==> config.mk <==
export PLATFORM = ihp-sg13g2
export DESIGN_NAME = pipe_adder
export DESIGN_NICKNAME = d
export VERILOG_FILES = /design/src/rtl/pipe_adder_pkg.sv /design/src/rtl/adder_slice.sv /design/src/rtl/pipe_adder.sv
export SDC_FILE = /design/constraint.sdc
export NUM_CORES = 1
export LEC_CHECK = 0
export BUFFER_PORTS_ARGS = -buffer_cell sg13g2_buf_2
export CORE_ASPECT_RATIO = 1.4
export CORE_MARGIN = 20
export CORE_UTILIZATION = 58
export DETAILED_ROUTE_END_ITERATION = 8
export GPL_TIMING_DRIVEN = 0
export HOLD_SLACK_MARGIN = 0.08
export PLACE_DENSITY = 0.83
export SYNTH_ARGS = -nofsm -noshare
export SYNTH_HDL_FRONTEND = slang
export SYNTH_SLANG_ARGS = --single-unit
==> constraint.sdc <==
create_clock -name clk -period 1.7 [get_ports clk]
set_input_delay 0.255 -clock clk [delete_from_list [all_inputs] [get_ports clk]]
set_output_delay 0.255 -clock clk [all_outputs]
set_load 0.03 [all_outputs]
==> src/rtl/pipe_adder_pkg.sv <==
// Shared definitions for the pipelined adder/subtractor: slice-width
// derivation, configuration sanity checks and status flag packing.
package pipe_adder_pkg;

    // Bit positions of the flags inside the packed status field
    localparam int FLAG_CARRY_BIT = 0;
    localparam int FLAG_OVF_BIT   = 1;
    localparam int FLAG_WIDTH     = 2;

    // Width of one carry-chained slice
    function automatic int chunk_width(input int width, input int stages);
        return width / stages;
    endfunction

    // A configuration is usable only when the operand splits into equal,
    // non-empty slices
    function automatic bit config_ok(input int width, input int stages);
        return (stages >= 1) && (stages <= width) && ((width % stages) == 0);
    endfunction

    // Pack carry and overflow into the status field
    function automatic logic [FLAG_WIDTH-1:0] pack_flags(input logic carry, input logic ovf);
        logic [FLAG_WIDTH-1:0] flags;
        flags = '0;
        flags[FLAG_CARRY_BIT] = carry;
        flags[FLAG_OVF_BIT]   = ovf;
        return flags;
    endfunction

endpackage

==> src/rtl/adder_slice.sv <==
// Combinational W-bit slice of the carry chain. Behaves as a ripple of
// full adders; also exposes the carry into its MSB so the top slice can
// derive signed overflow.
module adder_slice #(
    parameter int W = 8
) (
    input  logic [W-1:0] a,
    input  logic [W-1:0] b,
    input  logic         cin,
    output logic [W-1:0] sum,
    output logic         cout,
    output logic         cin_msb
);

    logic [W:0] total;

    assign total   = {1'b0, a} + {1'b0, b} + {{W{1'b0}}, cin};
    assign sum     = total[W-1:0];
    assign cout    = total[W];
    // The MSB sum bit is a ^ b ^ carry-in, so the carry-in falls out directly
    assign cin_msb = a[W-1] ^ b[W-1] ^ total[W-1];

endmodule

==> src/rtl/pipe_adder.sv <==
// Pipelined WIDTH-bit adder/subtractor. The add is split into STAGES
// slices, one register stage each. Upper operand slices are skewed so they
// meet their carry, finished lower sum slices ride along so the result
// leaves aligned. The whole pipeline advances or holds as one unit under a
// valid/ready handshake.
module pipe_adder
    import pipe_adder_pkg::*;
#(
    parameter int WIDTH  = 32,
    parameter int STAGES = 4
) (
    input  logic             clk,
    input  logic             rst_n,
    input  logic             in_valid,
    output logic             in_ready,
    input  logic [WIDTH-1:0] in_a,
    input  logic [WIDTH-1:0] in_b,
    input  logic             in_cin,
    input  logic             in_sub,
    output logic             out_valid,
    input  logic             out_ready,
    output logic [WIDTH-1:0] out_sum,
    output logic             out_carry,
    output logic             out_ovf
);

    localparam int CHUNK = chunk_width(WIDTH, STAGES);

    if (!config_ok(WIDTH, STAGES)) begin : g_bad_config
        $error("pipe_adder: WIDTH must be a multiple of STAGES and 1 <= STAGES <= WIDTH");
    end

    // Per-stage registers, indexed [stage][slice]
    logic [CHUNK-1:0]      a_pipe   [STAGES][STAGES];
    logic [CHUNK-1:0]      b_pipe   [STAGES][STAGES];
    logic [CHUNK-1:0]      sum_pipe [STAGES][STAGES];
    logic                  carry_q  [STAGES];
    logic [STAGES-1:0]     valid_q;
    logic [FLAG_WIDTH-1:0] flags_q;

    // Slice cell connections
    logic [CHUNK-1:0] sl_a    [STAGES];
    logic [CHUNK-1:0] sl_b    [STAGES];
    logic [CHUNK-1:0] sl_sum  [STAGES];
    logic             sl_cin  [STAGES];
    logic             sl_cout [STAGES];
    logic             sl_cmsb [STAGES];

    logic             advance;
    logic [WIDTH-1:0] b_eff;
    logic             c0;

    assign advance   = !valid_q[STAGES-1] || out_ready;
    assign in_ready  = advance;
    assign b_eff     = in_sub ? ~in_b : in_b;
    assign c0        = in_sub ? 1'b1 : in_cin;
    assign out_valid = valid_q[STAGES-1];
    assign out_carry = flags_q[FLAG_CARRY_BIT];
    assign out_ovf   = flags_q[FLAG_OVF_BIT];

    for (genvar k = 0; k < STAGES; k++) begin : g_stage
        if (k == 0) begin : g_first
            assign sl_a[k]   = in_a[CHUNK-1:0];
            assign sl_b[k]   = b_eff[CHUNK-1:0];
            assign sl_cin[k] = c0;
        end else begin : g_rest
            assign sl_a[k]   = a_pipe[k-1][k];
            assign sl_b[k]   = b_pipe[k-1][k];
            assign sl_cin[k] = carry_q[k-1];
        end

        adder_slice #(
            .W(CHUNK)
        ) u_slice (
            .a      (sl_a[k]),
            .b      (sl_b[k]),
            .cin    (sl_cin[k]),
            .sum    (sl_sum[k]),
            .cout   (sl_cout[k]),
            .cin_msb(sl_cmsb[k])
        );
    end

    // Reassemble the aligned result from the last stage's sum slices
    always_comb begin
        out_sum = '0;
        for (int j = 0; j < STAGES; j++) begin
            out_sum[j*CHUNK +: CHUNK] = sum_pipe[STAGES-1][j];
        end
    end

    // Advance every stage together, or hold all of them while the output stalls
    always_ff @(posedge clk or negedge rst_n) begin
        if (!rst_n) begin
            valid_q <= '0;
            flags_q <= '0;
            for (int k = 0; k < STAGES; k++) begin
                carry_q[k] <= 1'b0;
                for (int j = 0; j < STAGES; j++) begin
                    a_pipe[k][j]   <= '0;
                    b_pipe[k][j]   <= '0;
                    sum_pipe[k][j] <= '0;
                end
            end
        end else if (advance) begin
            valid_q[0] <= in_valid && in_ready;
            carry_q[0] <= sl_cout[0];
            for (int j = 0; j < STAGES; j++) begin
                a_pipe[0][j]   <= in_a[j*CHUNK +: CHUNK];
                b_pipe[0][j]   <= b_eff[j*CHUNK +: CHUNK];
                sum_pipe[0][j] <= (j == 0) ? sl_sum[0] : '0;
            end
            for (int k = 1; k < STAGES; k++) begin
                valid_q[k] <= valid_q[k-1];
                carry_q[k] <= sl_cout[k];
                for (int j = 0; j < STAGES; j++) begin
                    a_pipe[k][j]   <= a_pipe[k-1][j];
                    b_pipe[k][j]   <= b_pipe[k-1][j];
                    sum_pipe[k][j] <= (j == k) ? sl_sum[k] : sum_pipe[k-1][j];
                end
            end
            flags_q <= pack_flags(sl_cout[STAGES-1], sl_cmsb[STAGES-1] ^ sl_cout[STAGES-1]);
        end
    end

endmodule

# Word level (Yosys, flattened, before mapping)
# Index checks and enable logic that the tools add are counted.
[classes]
addsub = 8
bitwise_logic = 4
muxes = 2
n_reduce_logical = 3
[op_table]
columns = ["operator", "count"]
rows = [
  ["$add 8x8->9", 4],
  ["$add 9x1->9", 4],
  ["$mux 32", 1],
  ["$not 32->32", 1],
  ["$xor 1x1->1", 3],
  ["$logic_and 1x1->1", 1],
  ["$logic_not 1->1", 1],
  ["$logic_or 1x1->1", 1],
  ["$mux 1", 1],
]
[totals]
input_bits = 70
elab_cells = 44
out_inout_bits = 36
regBits = 185

# Logic depth before layout (Yosys ltp)
# Gate-level depths: netlist of run 1.
[depth]
depth_word = 4
mapped_depth = 9
mapped_depth_nobuf = 7

# Cells and area by module
# A second synthesis of run 1 with hierarchy kept.
[hier_totals]
cells_unflattened = 690
hier_area_um2 = 16420.2
[by_module_without_submodules]
columns = ["module", "seq_area_each_um2", "n_inst", "area_per_inst_um2", "cells_per_inst"]
rows = [
  ["pipe_adder", 9062.9, 1, 14010.8, 462],
  ["adder_slice", 0.0, 4, 602.3, 57],
]

# Least setup slack after synthesis of run 1
# No wires, ideal clock.
[synth_timing]
path_type = "input-to-reg"
start = "input in_a[0]"
end = "register sum_pipe[126] in the netlist's numbering"
stages = 9
path_slack_ps = 395
required_ps = 1583
setup_ps = 117
t_arrival_ps = 1188
n_path_buf = 2
path_cell_list = "buf_4 > nor2b_2 > o21ai_1 > a21oi_1 > a22oi_1 > buf_2 > a221oi_1 > and3_1 > a21o_1"
[synth_between]
elab_chain_cells = 2
[synth_lines]
columns = ["item", "line_no", "text"]
rows = [
  ["start: declaration", "pipe_adder.sv:16", "input logic [WIDTH-1:0] in_a,"],
  ["$add 8x8->9", "adder_slice.sv:17", "assign total = {1'b0, a} + {1'b0, b} + {{W{1'b0}}, cin};"],
  ["$add 9x1->9", "adder_slice.sv:17", ""],
  ["end signal: indexed assignment", "pipe_adder.sv:111", "sum_pipe[0][j] <= (j == 0) ? sl_sum[0] : '0;"],
  ["end signal: indexed assignment", "pipe_adder.sv:119", "sum_pipe[k][j] <= (j == k) ? sl_sum[k] : sum_pipe[k-1][j];"],
  ["end: declaration", "pipe_adder.sv:36", "logic [CHUNK-1:0] sum_pipe [STAGES][STAGES];"],
]
# No other way between the ends.
# A chain may end at the register's enable or synchronous reset.

# Worst setup path after layout of run 1
[layout_timing]
start = "register valid_q[3]"
end = "output in_ready"
[layout_between]
elab_chain_cells = 2
[layout_lines]
columns = ["item", "line_no", "text"]
rows = [
  ["start: declaration", "pipe_adder.sv:38", "logic [STAGES-1:0] valid_q;"],
  ["start signal: indexed assignment", "pipe_adder.sv:114", "valid_q[k] <= valid_q[k-1];"],
  ["$logic_not 1->1", "pipe_adder.sv:53", "assign advance = !valid_q[STAGES-1] || out_ready;"],
  ["$logic_or 1x1->1", "pipe_adder.sv:53", ""],
  ["end: declaration", "pipe_adder.sv:15", "output logic in_ready,"],
]
# No other way between the ends.

==> results.sh, run 1 <==
export IMPL_die_area_um2=43700
export IMPL_critPathCaptureType="output pin"
export IMPL_syn_num_nets=913
export IMPL_synthCells=843
export IMPL_path_cells="nor2b_2 -> inv_2 -> buf_8 -> buf_2 -> buf_8 -> buf_4 -> buf_8 -> buf_4"
export IMPL_leakage_nw=665
export IMPL_avgSynthCellArea_um2=19.5
export IMPL_yosysMostFrequentCell="dfrbpq_1"
export IMPL_setup_tns_final_ps=0
export IMPL_ant_nets=0
export IMPL_finalSetupViolCount=0
export IMPL_critPathMaxStageDelay_ps=180
export IMPL_numCtsBuffers=49
export IMPL_grt_ovfl_total=0
export IMPL_clk_latency_ps=380
export IMPL_holdPathStages=3
export IMPL_reg2reg_slack_ps=100
export IMPL_nNetsFinal=1170
export IMPL_cp_slowest_cell="dfrbpq_1"
export IMPL_fin_ws_ps=92.3
export IMPL_routedWlPerCell_um=28.7
export IMPL_dpl_cell_area_um2=17900
export IMPL_critPathMaxFanout=8
export IMPL_start_kind="register"
export IMPL_status="finished with violations"
export IMPL_cp_required_ps=1440
export IMPL_htree_num_levels=5
export IMPL_whs_ps=94.9
export IMPL_fin_area_um2=20100
export IMPL_antenna_found_initial=0
export IMPL_grt_pass1_wl_mm=48.6
export IMPL_wirelength_mm=31.7
export IMPL_cts_clk_slew_worst_paths_ps=30
export IMPL_gp_congestion=0.505
export IMPL_ir_drop_mv=7.81
export IMPL_path_depth=8
export IMPL_diodes=0
export IMPL_core_um2=27900
export IMPL_floorplan_tapcells=0
export IMPL_max_freq_ghz=0.622
export IMPL_start_util_pct=59.0
export IMPL_synth_top_area_cell="dfrbpq_1"
export IMPL_ys_warn_count=1
export IMPL_violations="max-fanout violations"
export IMPL_critPathTopFamily="buffers and inverters"
export IMPL_synth_commonest_cells="dfrbpq_1, mux2_1, o21ai_1, nand2_1, buf_1"
export IMPL_r2r_cells=7
export IMPL_area_growth_pct=22.0
export IMPL_drc=0
export IMPL_skew_ps=12.1
export IMPL_clkSinkCount=185
export IMPL_grt_max_degree=17
export IMPL_post_route_min_period_ps=1610
export IMPL_fp_dieW_um=182
export IMPL_drive_gt1_share_pct=16.0
export IMPL_timing_critical_path_buf_inv=7
export IMPL_pre_cts_slack_ps=-492
export IMPL_period_share_pct=94.6
export IMPL_synth_area_leaders="dfrbpq_1, mux2_1, xnor2_1, o21ai_1, nand2_1"
export IMPL_hold_violations=0
export IMPL_io_buffers=100
export IMPL_dieHeight_um=239
export IMPL_ys_seq_elements=185
export IMPL_root_buffer="buf_8"
export IMPL_cts_tree="built"
export IMPL_via_count=6897
export IMPL_synth_top_area_share_pct=55.0
export IMPL_grt_pass1_vias=6696
export IMPL_drv_cap=0
export IMPL_place_hpwl_mm=24.0
export IMPL_fin_util_pct=72.0
export IMPL_powerDensity_nw_per_um2=929
export IMPL_holdCritPathClass="input port to register"
export IMPL_drv_fanout=1
export IMPL_arrival_ps=1350
export IMPL_num_io_pins=106
export IMPL_drv_slew=0
export IMPL_first_iter_violations=458
export IMPL_worst_pin_slew_ps=304
export IMPL_avgViaCountPerCell=6.24
export IMPL_seq_area_frac_synth_pct=55.0
export IMPL_synth_distinct_cells=31
export IMPL_firstDrtPassIters=5
export IMPL_track_usage_pct=9.77
export IMPL_critical_path_class="register to output pin"
export IMPL_syn_area_um2=16500
export IMPL_clockBufferDepth=3
export IMPL_rows=52
export IMPL_synthFlopType="dfrbpq_1"
export IMPL_cp_common_cell="buf_8"
export IMPL_slew_headroom_pct=87.9
==> flip-flops by register name, summed over array words and instances, names as in the netlist <==
name / count
valid_q: 4
carry_q: 3
flags_q: 2
a_pipe: 48
out_sum: 32
sum_pipe: 48
b_pipe: 48
==> stage by stage <==
stage          instances  power [mW]
2_1_floorplan        843        12.9
3_3_place_gp         943        14.0
3_5_place_dp        1012        14.4
4_1_cts             1101        18.7
5_1_grt             1105        19.5
6_report            1105        18.7
==> worst paths after layout <==
path	startpoint	endpoint
worst max register to register	valid_q[3]	b_pipe[114]
min in group asynchronous	rst_n	out_sum[30]
worst min register to register	valid_q[2]	valid_q[3]
worst min-delay path	in_b[16]	b_pipe[104]
worst max-delay path	valid_q[3]	in_ready
max in group asynchronous	rst_n	a_pipe[100]
==> final cells by class <==
class                      count  area [µm²]
sequential                   185        9060
fill                        1151        7830
multi-input combinational    551        6560
clock inverter                 7        38.1
clock buffer                  49        1500
inverter                      17        94.3
timing repair buffer         208        2080
buffer                        88         760
==> worst reg2reg max path, stage by stage, from the launching register on <==
cell      delay [ps]
dfrbpq_1         180
nor2b_2          150
buf_1            170
buf_1            150
buf_1            260
buf_1            190
buf_1            250
o21ai_1          120
==> cells in the final DEF (no fill, tap or decap) <==
| cell type | instances |
|---|---|
| a21oi_1 | 37 |
| mux2_1 | 118 |
| o21ai_1 | 88 |
| or2_1 | 8 |
| inv_2 | 1 |
| or4_1 | 3 |
| buf_4 | 4 |
| nor3_1 | 9 |
| nor2b_1 | 5 |
| nor3_2 | 2 |
| buf_16 | 17 |
| nor2_1 | 26 |
| xor2_1 | 18 |
| dfrbpq_1 | 185 |
| and2_1 | 9 |
| nand2_1 | 83 |
| nand2b_1 | 5 |
| nor4_1 | 4 |
| or3_1 | 2 |
| nand3_1 | 19 |
| a22oi_1 | 8 |
| a21o_1 | 12 |
| buf_8 | 39 |
| a221oi_1 | 10 |
| xnor2_1 | 70 |
| nor2b_2 | 3 |
| buf_1 | 138 |
| nand4_1 | 4 |
| dlygate4sd3_1 | 36 |
| nand3b_1 | 2 |
| buf_2 | 111 |
| and3_1 | 6 |
| inv_1 | 23 |
==> cell families after synthesis <==
kind of cell	Yosys count	synth area share (%)
AO/OA/AOI/OAI	155	9.22
XOR/XNOR	88	7.75
buffers and inverters	107	5.22
flip-flops	185	55.0
multiplexers	118	13.0
AND/OR/NAND/NOR	190	9.80
==> where the power goes <==
group | internal (mW) | switching (mW)
Combinational | 2.58 | 2.69
Sequential | 8.50 | 0.724
Clock | 2.80 | 1.37
==> timing repair <==
action | in CTS | in global routing
hold endpoints to repair | 34 | 2
setup endpoints to repair | 8 | 30
cloned | 0 | 0
setup buffers | 1 | 2
gates resized for setup | 14 | 5
hold buffers | 34 | 2
==> per-layer routing <==
layer | vias up | share of wire, % | global-route usage [%] | wire length [µm]
Metal1 | 3535 | - | - | -
Metal2 | 3117 | 56 | 27.4 | 17800
Metal3 | 245 | 38 | 13.1 | 12200
Metal4 | 0 | 5.3 | 0.276 | 1670
Metal5 | - | 0 | 0 | 0
No activity file was read; power rests on OpenSTA's default activity.
==> run 2, diff against run 1 <==
--- a/config.mk
+++ b/config.mk
@@ -6,6 +6,7 @@
 export NUM_CORES = 1
 export LEC_CHECK = 0
 export BUFFER_PORTS_ARGS = -buffer_cell sg13g2_buf_2
+export CAP_MARGIN = 20
 export CORE_ASPECT_RATIO = 1.4
 export CORE_MARGIN = 20
 export CORE_UTILIZATION = 58
@@ -15,4 +16,5 @@
 export PLACE_DENSITY = 0.83
 export SYNTH_ARGS = -nofsm -noshare
 export SYNTH_HDL_FRONTEND = slang
+export SYNTH_HIERARCHICAL = 1
 export SYNTH_SLANG_ARGS = --single-unit
==> results.sh, run 2 <==
export IMPL_cts_tree="built"
export IMPL_post_place_cells=850
export IMPL_layout_commonest_cell="dfrbpq_1"
export IMPL_hp_start="in_a[14]"
export IMPL_ir_drop_mv=9.68
export IMPL_max_freq_ghz=0.625
export IMPL_period_share_pct=94.1
export IMPL_ys_warn_count=7
export IMPL_syn_num_nets=760
export IMPL_grt_pass1_vias=6109
export IMPL_area_growth_pct=19.9
export IMPL_intPower_mw=14.6
export IMPL_synth_commonest_cells="dfrbpq_1, mux2_1, xor2_1, xnor2_1"
export IMPL_switchingPower_mw=4.62
export IMPL_num_io_pins=106
export IMPL_drv_slew=0
export IMPL_synth_distinct_cells=27
export IMPL_leakage_nw=663
export IMPL_clk_latency_ps=370
export IMPL_powerDensity_nw_per_um2=975
export IMPL_post_route_min_period_ps=1600
export IMPL_avgSynthCellArea_um2=23.8
export IMPL_drive_gt1_share_pct=21.0
export IMPL_via_count=5767
export IMPL_synth_top_area_share_pct=55.2
export IMPL_place_hpwl_mm=21.7
export IMPL_synthFlopType="dfrbpq_1"
export IMPL_nNetsFinal=994
export IMPL_fillers=1087
export IMPL_worst_pin_slew_ps=324
export IMPL_yosysMostFrequentCell="dfrbpq_1"
export IMPL_avgViaCountPerCell=6.21
export IMPL_wirelength_mm=28.3
export IMPL_rsz0062_at_grt="false"
export IMPL_critical_path_class="register to output pin"
export IMPL_drv_fanout=1
export IMPL_synthCells=690
export IMPL_die_area_um2=43600
export IMPL_fin_ws_ps=101
export IMPL_diodes=0
export IMPL_violations="max-fanout violations"
export IMPL_first_iter_violations=264
export IMPL_gp_congestion=0.537
export IMPL_grt_max_degree=17
export IMPL_dieHeight_um=239
export IMPL_floorplan_tapcells=0
export IMPL_core_um2=27300
export IMPL_holdPathStages=2
export IMPL_clockBufferDepth=3
export IMPL_pwr_share_clk_pct=21.6
export IMPL_seq_area_frac_synth_pct=55.2
export IMPL_stdcell_count=929
export IMPL_grt_pass1_wl_mm=44.2
export IMPL_final_cell_mix="dfrbpq_1, mux2_1, buf_2, buf_1, xor2_1"
export IMPL_ant_nets=0
export IMPL_cp_required_ps=1440
export IMPL_fp_dieW_um=182
export IMPL_grt_ovfl_total=0
export IMPL_numCtsBuffers=49
export IMPL_hold_violations=0
export IMPL_finalSetupViolCount=0
export IMPL_arrival_ps=1340
export IMPL_status="finished with violations"
export IMPL_drv_cap=0
export IMPL_rr_startpoint="valid_q[3]"
export IMPL_pre_cts_slack_ps=-296
export IMPL_holdCritPathClass="input port to register"
export IMPL_critPathCaptureType="output pin"
export IMPL_start_kind="register"
export IMPL_htree_num_levels=5
export IMPL_crit_start="valid_q[3]"
export IMPL_p_seq_share_pct=49.3
export IMPL_start_util_pct=60.2
export IMPL_r2r_cells=7
export IMPL_rows=51
export IMPL_synth_area_leaders="dfrbpq_1, mux2_1, buf_16, xor2_1, xnor2_1"
export IMPL_syn_area_um2=16400
export IMPL_skew_ps=7.99
export IMPL_fin_util_pct=72.1
export IMPL_io_buffers=104
export IMPL_slew_headroom_pct=87.1
export IMPL_cts_clk_slew_worst_paths_ps=30
export IMPL_firstDrtPassIters=4
export IMPL_reg_top3="a_pipe: 48 flops, b_pipe: 48 flops, sum_pipe: 48 flops"
export IMPL_drc=0
export IMPL_root_buffer="buf_8"
export IMPL_critPathMaxFanout=8
export IMPL_swShare_pct=24.1
export IMPL_synth_top_area_cell="dfrbpq_1"
export IMPL_share_comb_of_total_power_pct=29.2
export IMPL_antenna_found_initial=0
export IMPL_clkSinkCount=185
export IMPL_track_usage_pct=8.84
export IMPL_ys_seq_elements=185
export IMPL_routedWlPerCell_um=30.5
-- run 2: metrics by stage --
stage	total power, mW	instance area [µm²]	setup TNS, ps	hold slack [ps]
floorplan	13.6	16400	0	263
global placement	14.7	17400	-159590	277
global route	20.0	19700	0	80.3
detailed placement	15.1	17800	-12400	281
finish	19.2	19700	0	93.1
CTS	19.3	19700	0	89.9
-- run 2: cell families after synthesis --
kind of cell    after synthesis  share of synthesized area [%]
flops                       185                           55.2
mux                         184                           20.3
xor+xnor                     97                           8.57
simple gates                 87                           4.75
buf+inv                      73                           7.22
compound gates               64                           3.93
-- run 2: timing repair --
item | CTS | global route
pin swaps | 0 | 2
hold buffers | 21 | 0
hold endpoints to repair | 21 | 0
setup endpoints to repair | 38 | 4
setup buffers | 0 | 2
resized for setup | 4 | 1
-- run 2: path summary, 6_finish.rpt --
check                      slack (ps)           end
max                               100      in_ready
min                                90   a_pipe[118]
max reg2reg                       230   a_pipe[117]
min reg2reg                       280    valid_q[3]
max in group asynchronous         660  sum_pipe[85]
min in group asynchronous         390    b_pipe[67]
-- run 2: worst max-delay path, stage by stage, from the launching register on --
cell,delay (ps)
dfrbpq_1,180
nand2b_2,40
buf_8,90
buf_16,70
buf_4,160
buf_16,110
buf_2,160
buf_2,160
-- run 2: power groups by stage --
stage | Combinational, mW | Clock [mW] | Sequential (mW)
after global placement | 5.25 | 0 | 9.44
after CTS | 5.62 | 4.16 | 9.48
final | 5.60 | 4.14 | 9.46
after floorplan | 4.35 | 0 | 9.21
after global routing | 6.04 | 4.33 | 9.65
after detailed placement | 5.55 | 0 | 9.51
-- run 2: routing by layer --
| metal | GRT usage (%) | vias up | routed length (µm) |
|---|---|---|---|
| Metal4 | 0.346 | 0 | 1060 |
| Metal1 | - | 2972 | - |
| Metal5 | 0 | - | 0 |
| Metal3 | 12.1 | 150 | 11100 |
| Metal2 | 24.3 | 2645 | 16200 |
-- run 2: cell type report --
class | count | area (µm²) | area share [%]
Clock buffer | 49 | 1500 | 7.64
Sequential cell | 185 | 9060 | 46.0
Inverter | 16 | 87.1 | 0.442
Multi-Input combinational cell | 432 | 6170 | 31.4
Clock inverter | 7 | 38.1 | 0.194
Timing Repair Buffer | 183 | 1720 | 8.74
Buffer | 57 | 1100 | 5.58
==> run 3, diff against run 2 <==
--- a/config.mk
+++ b/config.mk
@@ -5,15 +5,17 @@
 export SDC_FILE = /design/constraint.sdc
 export NUM_CORES = 1
 export LEC_CHECK = 0
+export ABC_AREA = 1
 export BUFFER_PORTS_ARGS = -buffer_cell sg13g2_buf_2
 export CAP_MARGIN = 20
 export CORE_ASPECT_RATIO = 1.4
 export CORE_MARGIN = 20
-export CORE_UTILIZATION = 58
+export CORE_UTILIZATION = 59
 export DETAILED_ROUTE_END_ITERATION = 8
 export GPL_TIMING_DRIVEN = 0
 export HOLD_SLACK_MARGIN = 0.08
-export PLACE_DENSITY = 0.83
+export PLACE_DENSITY = 0.84
+export REMOVE_ABC_BUFFERS = 1
 export SYNTH_ARGS = -nofsm -noshare
 export SYNTH_HDL_FRONTEND = slang
 export SYNTH_HIERARCHICAL = 1
==> results.sh, run 3 <==
export IMPL_fp_dieW_um=183
export IMPL_ant_nets=0
export IMPL_hold_violations=0
export IMPL_clockBufferDepth=3
export IMPL_critPathMaxFanout=3
export IMPL_rsz0062_at_grt="true"
export IMPL_grt_max_degree=17
export IMPL_nNetsFinal=1331
export IMPL_synth_top_area_share_pct=53.5
export IMPL_firstDrtPassIters=5
export IMPL_period_share_pct=94.6
export IMPL_via_count=6864
export IMPL_fillers=1294
export IMPL_reg2reg_slack_ps=90
export IMPL_start_util_pct=60.3
export IMPL_synthXorXnorAreaFrac_pct=5.14
export IMPL_core_um2=28100
export IMPL_clkSinkCount=185
export IMPL_p_total_mw=18.4
export IMPL_root_buffer="buf_8"
export IMPL_grt_pass1_vias=6980
export IMPL_avgSynthCellArea_um2=16.3
export IMPL_layout_commonest_cell="nand2_1"
export IMPL_reg_top3="a_pipe: 48 flops, b_pipe: 48 flops, sum_pipe: 48 flops"
export IMPL_synth_top_area_cell="dfrbpq_1"
export IMPL_wirelength_mm=28.4
export IMPL_first_iter_violations=371
export IMPL_drc=0
export IMPL_critPathMaxStageDelay_ps=200
export IMPL_numCtsBuffers=49
export IMPL_slew_headroom_pct=90.2
export IMPL_hold_end="b_pipe[111]"
export IMPL_holdPathStages=4
export IMPL_drv_fanout=1
export IMPL_grt_pass1_wl_mm=45.3
export IMPL_violations="max-fanout violations"
export IMPL_cp_slowest_cell="dfrbpq_2"
export IMPL_critPathCaptureType="register"
export IMPL_drv_cap=0
export IMPL_num_io_pins=106
export IMPL_pre_cts_slack_ps=-453
export IMPL_post_route_min_period_ps=1610
export IMPL_ys_warn_count=7
export IMPL_worst_pin_slew_ps=246
export IMPL_status="finished with violations"
export IMPL_io_buffers=105
export IMPL_die_area_um2=44100
export IMPL_synth_commonest_cells="nand2_1, dfrbpq_1, inv_1, o21ai_1, xor2_1"
export IMPL_synthFlopType="dfrbpq_1"
export IMPL_fin_util_pct=69.3
export IMPL_critPathTopFamily="buffers and inverters"
export IMPL_synth_area_leaders="dfrbpq_1, nand2_1, o21ai_1, xor2_1, inv_1"
export IMPL_antenna_found_initial=0
export IMPL_multi_input_area_um2=5780
export IMPL_drive_gt1_share_pct=20.9
export IMPL_stdcell_count=1266
export IMPL_track_usage_pct=8.73
export IMPL_synthCells=1039
export IMPL_finalSetupViolCount=0
export IMPL_ys_seq_elements=185
export IMPL_holdCritPathClass="input port to register"
export IMPL_timing_critical_path_buf_inv=13
export IMPL_rows=52
export IMPL_htree_num_levels=5
export IMPL_grt_ovfl_total=0
export IMPL_max_freq_ghz=0.622
export IMPL_cp_common_cell="buf_1"
export IMPL_fin_ws_ps=92.1
export IMPL_rr_startpoint="b_pipe[32]"
export IMPL_hp_start="in_b[23]"
export IMPL_syn_area_um2=16900
export IMPL_synth_distinct_cells=21
export IMPL_routedWlPerCell_um=22.4
export IMPL_final_cell_mix="nand2_1, dfrbpq_1, inv_1, buf_1, o21ai_1"
export IMPL_clk_latency_ps=370
export IMPL_seqCellArea_um2=9070
export IMPL_post_place_cells=1170
export IMPL_area_growth_pct=15.1
export IMPL_cp_required_ps=1930
export IMPL_arrival_ps=1840
export IMPL_drv_slew=0
export IMPL_seq_area_frac_synth_pct=53.5
export IMPL_powerDensity_nw_per_um2=941
export IMPL_synth_mux_area_fraction_pct=0
export IMPL_skew_ps=4.65
export IMPL_gp_congestion=0.530
export IMPL_synth_compound_area_share_pct=10.3
export IMPL_path_cells="nor2_2 -> o21ai_1 -> buf_1 -> buf_1 -> buf_1 -> buf_1 -> buf_1 -> buf_1 -> buf_1 -> buf_1 -> buf_1 -> buf_1 -> buf_1 -> buf_1 -> buf_1 -> xor2_1 -> nand2_1 -> o21ai_1"
export IMPL_path_depth=18
export IMPL_start_kind="register"
export IMPL_critical_path_class="register to register"
export IMPL_place_hpwl_mm=20.2
export IMPL_r2r_cells=18
export IMPL_ir_drop_mv=14.0
export IMPL_yosysMostFrequentCell="nand2_1"
export IMPL_avgViaCountPerCell=5.42
export IMPL_cts_tree="built"
export IMPL_cts_clk_slew_worst_paths_ps=30
export IMPL_diodes=0
export IMPL_floorplan_tapcells=0
export IMPL_r2r_end="out_sum[25]"
export IMPL_dieHeight_um=241
export IMPL_synth_comb_area_leader="simple AND/OR/NAND/NOR gates"
export IMPL_leakage_nw=692
export IMPL_synthSimpleGateAreaFrac_pct=18.7
-- run 3: routing by layer --
metal	vias up	routed length [µm]	track usage (%)	share of wire, %
Metal5	-	0	0	0
Metal4	0	946	0.569	3.3
Metal3	130	10700	12.0	38
Metal2	2986	16700	23.9	59
Metal1	3748	-	-	-
-- run 3: logic make-up after synthesis --
| kind of cell | count (synthesis) |
|---|---|
| flops | 185 |
| simple gates | 403 |
| xor+xnor | 60 |
| compound gates | 163 |
| buf+inv | 228 |
-- run 3: what timing repair did --
item                                   CTS  global route
hold buffers                            26             2
gates cloned                             0             0
setup endpoints to repair                3             6
gates resized for setup                  1             7
endpoints found under the hold margin   26             2
setup buffers                            0            13
pin swaps                                0             1
-- run 3: power breakdown --
group	switching, mW	internal [mW]
registers	0.633	8.58
clock network	1.36	2.80
logic	3.03	1.95
total	5.02	13.3
-- run 3: cell type report --
cell class              instances  share of cell area [%]
inverters                     149                    4.30
clock buffers                  49                    7.71
repair buffers                250                    11.6
flip-flops and latches        185                    46.5
multi-input cells             626                    29.6
clock inverters                 7                   0.195
-- run 3: per-stage QoR --
step                hold WS (ps)  instance area (µm²)  setup TNS (ps)
floorplan                    268                15700         -350970
global placement             274                16600         -717480
detailed placement           275                17400           -1990
CTS                         83.4                19400               0
global route                84.9                19500            -126
finish                       110                19500               0
-- run 3: worst max-delay path by stage --
stage / slack (ps) / end / from
2_1_floorplan: -2300 / b_pipe[100] / valid_q[3]
4_1_cts: 30 / carry_q[3] / in_sub
3_5_place_dp: -450 / carry_q[3] / in_sub
3_3_place_gp: -3800 / b_pipe[109] / out_ready
5_1_grt: -60 / out_sum[25] / b_pipe[32]
6_report: 90 / out_sum[25] / b_pipe[32]
-- run 3: worst register-to-register path: cells and delay by family (launching register included) --
kind | cells | stage delay, ps
compound gates | 2 | 210
xor+xnor | 1 | 100
buf+inv | 13 | 860
flops | 1 | 200
simple gates | 2 | 100
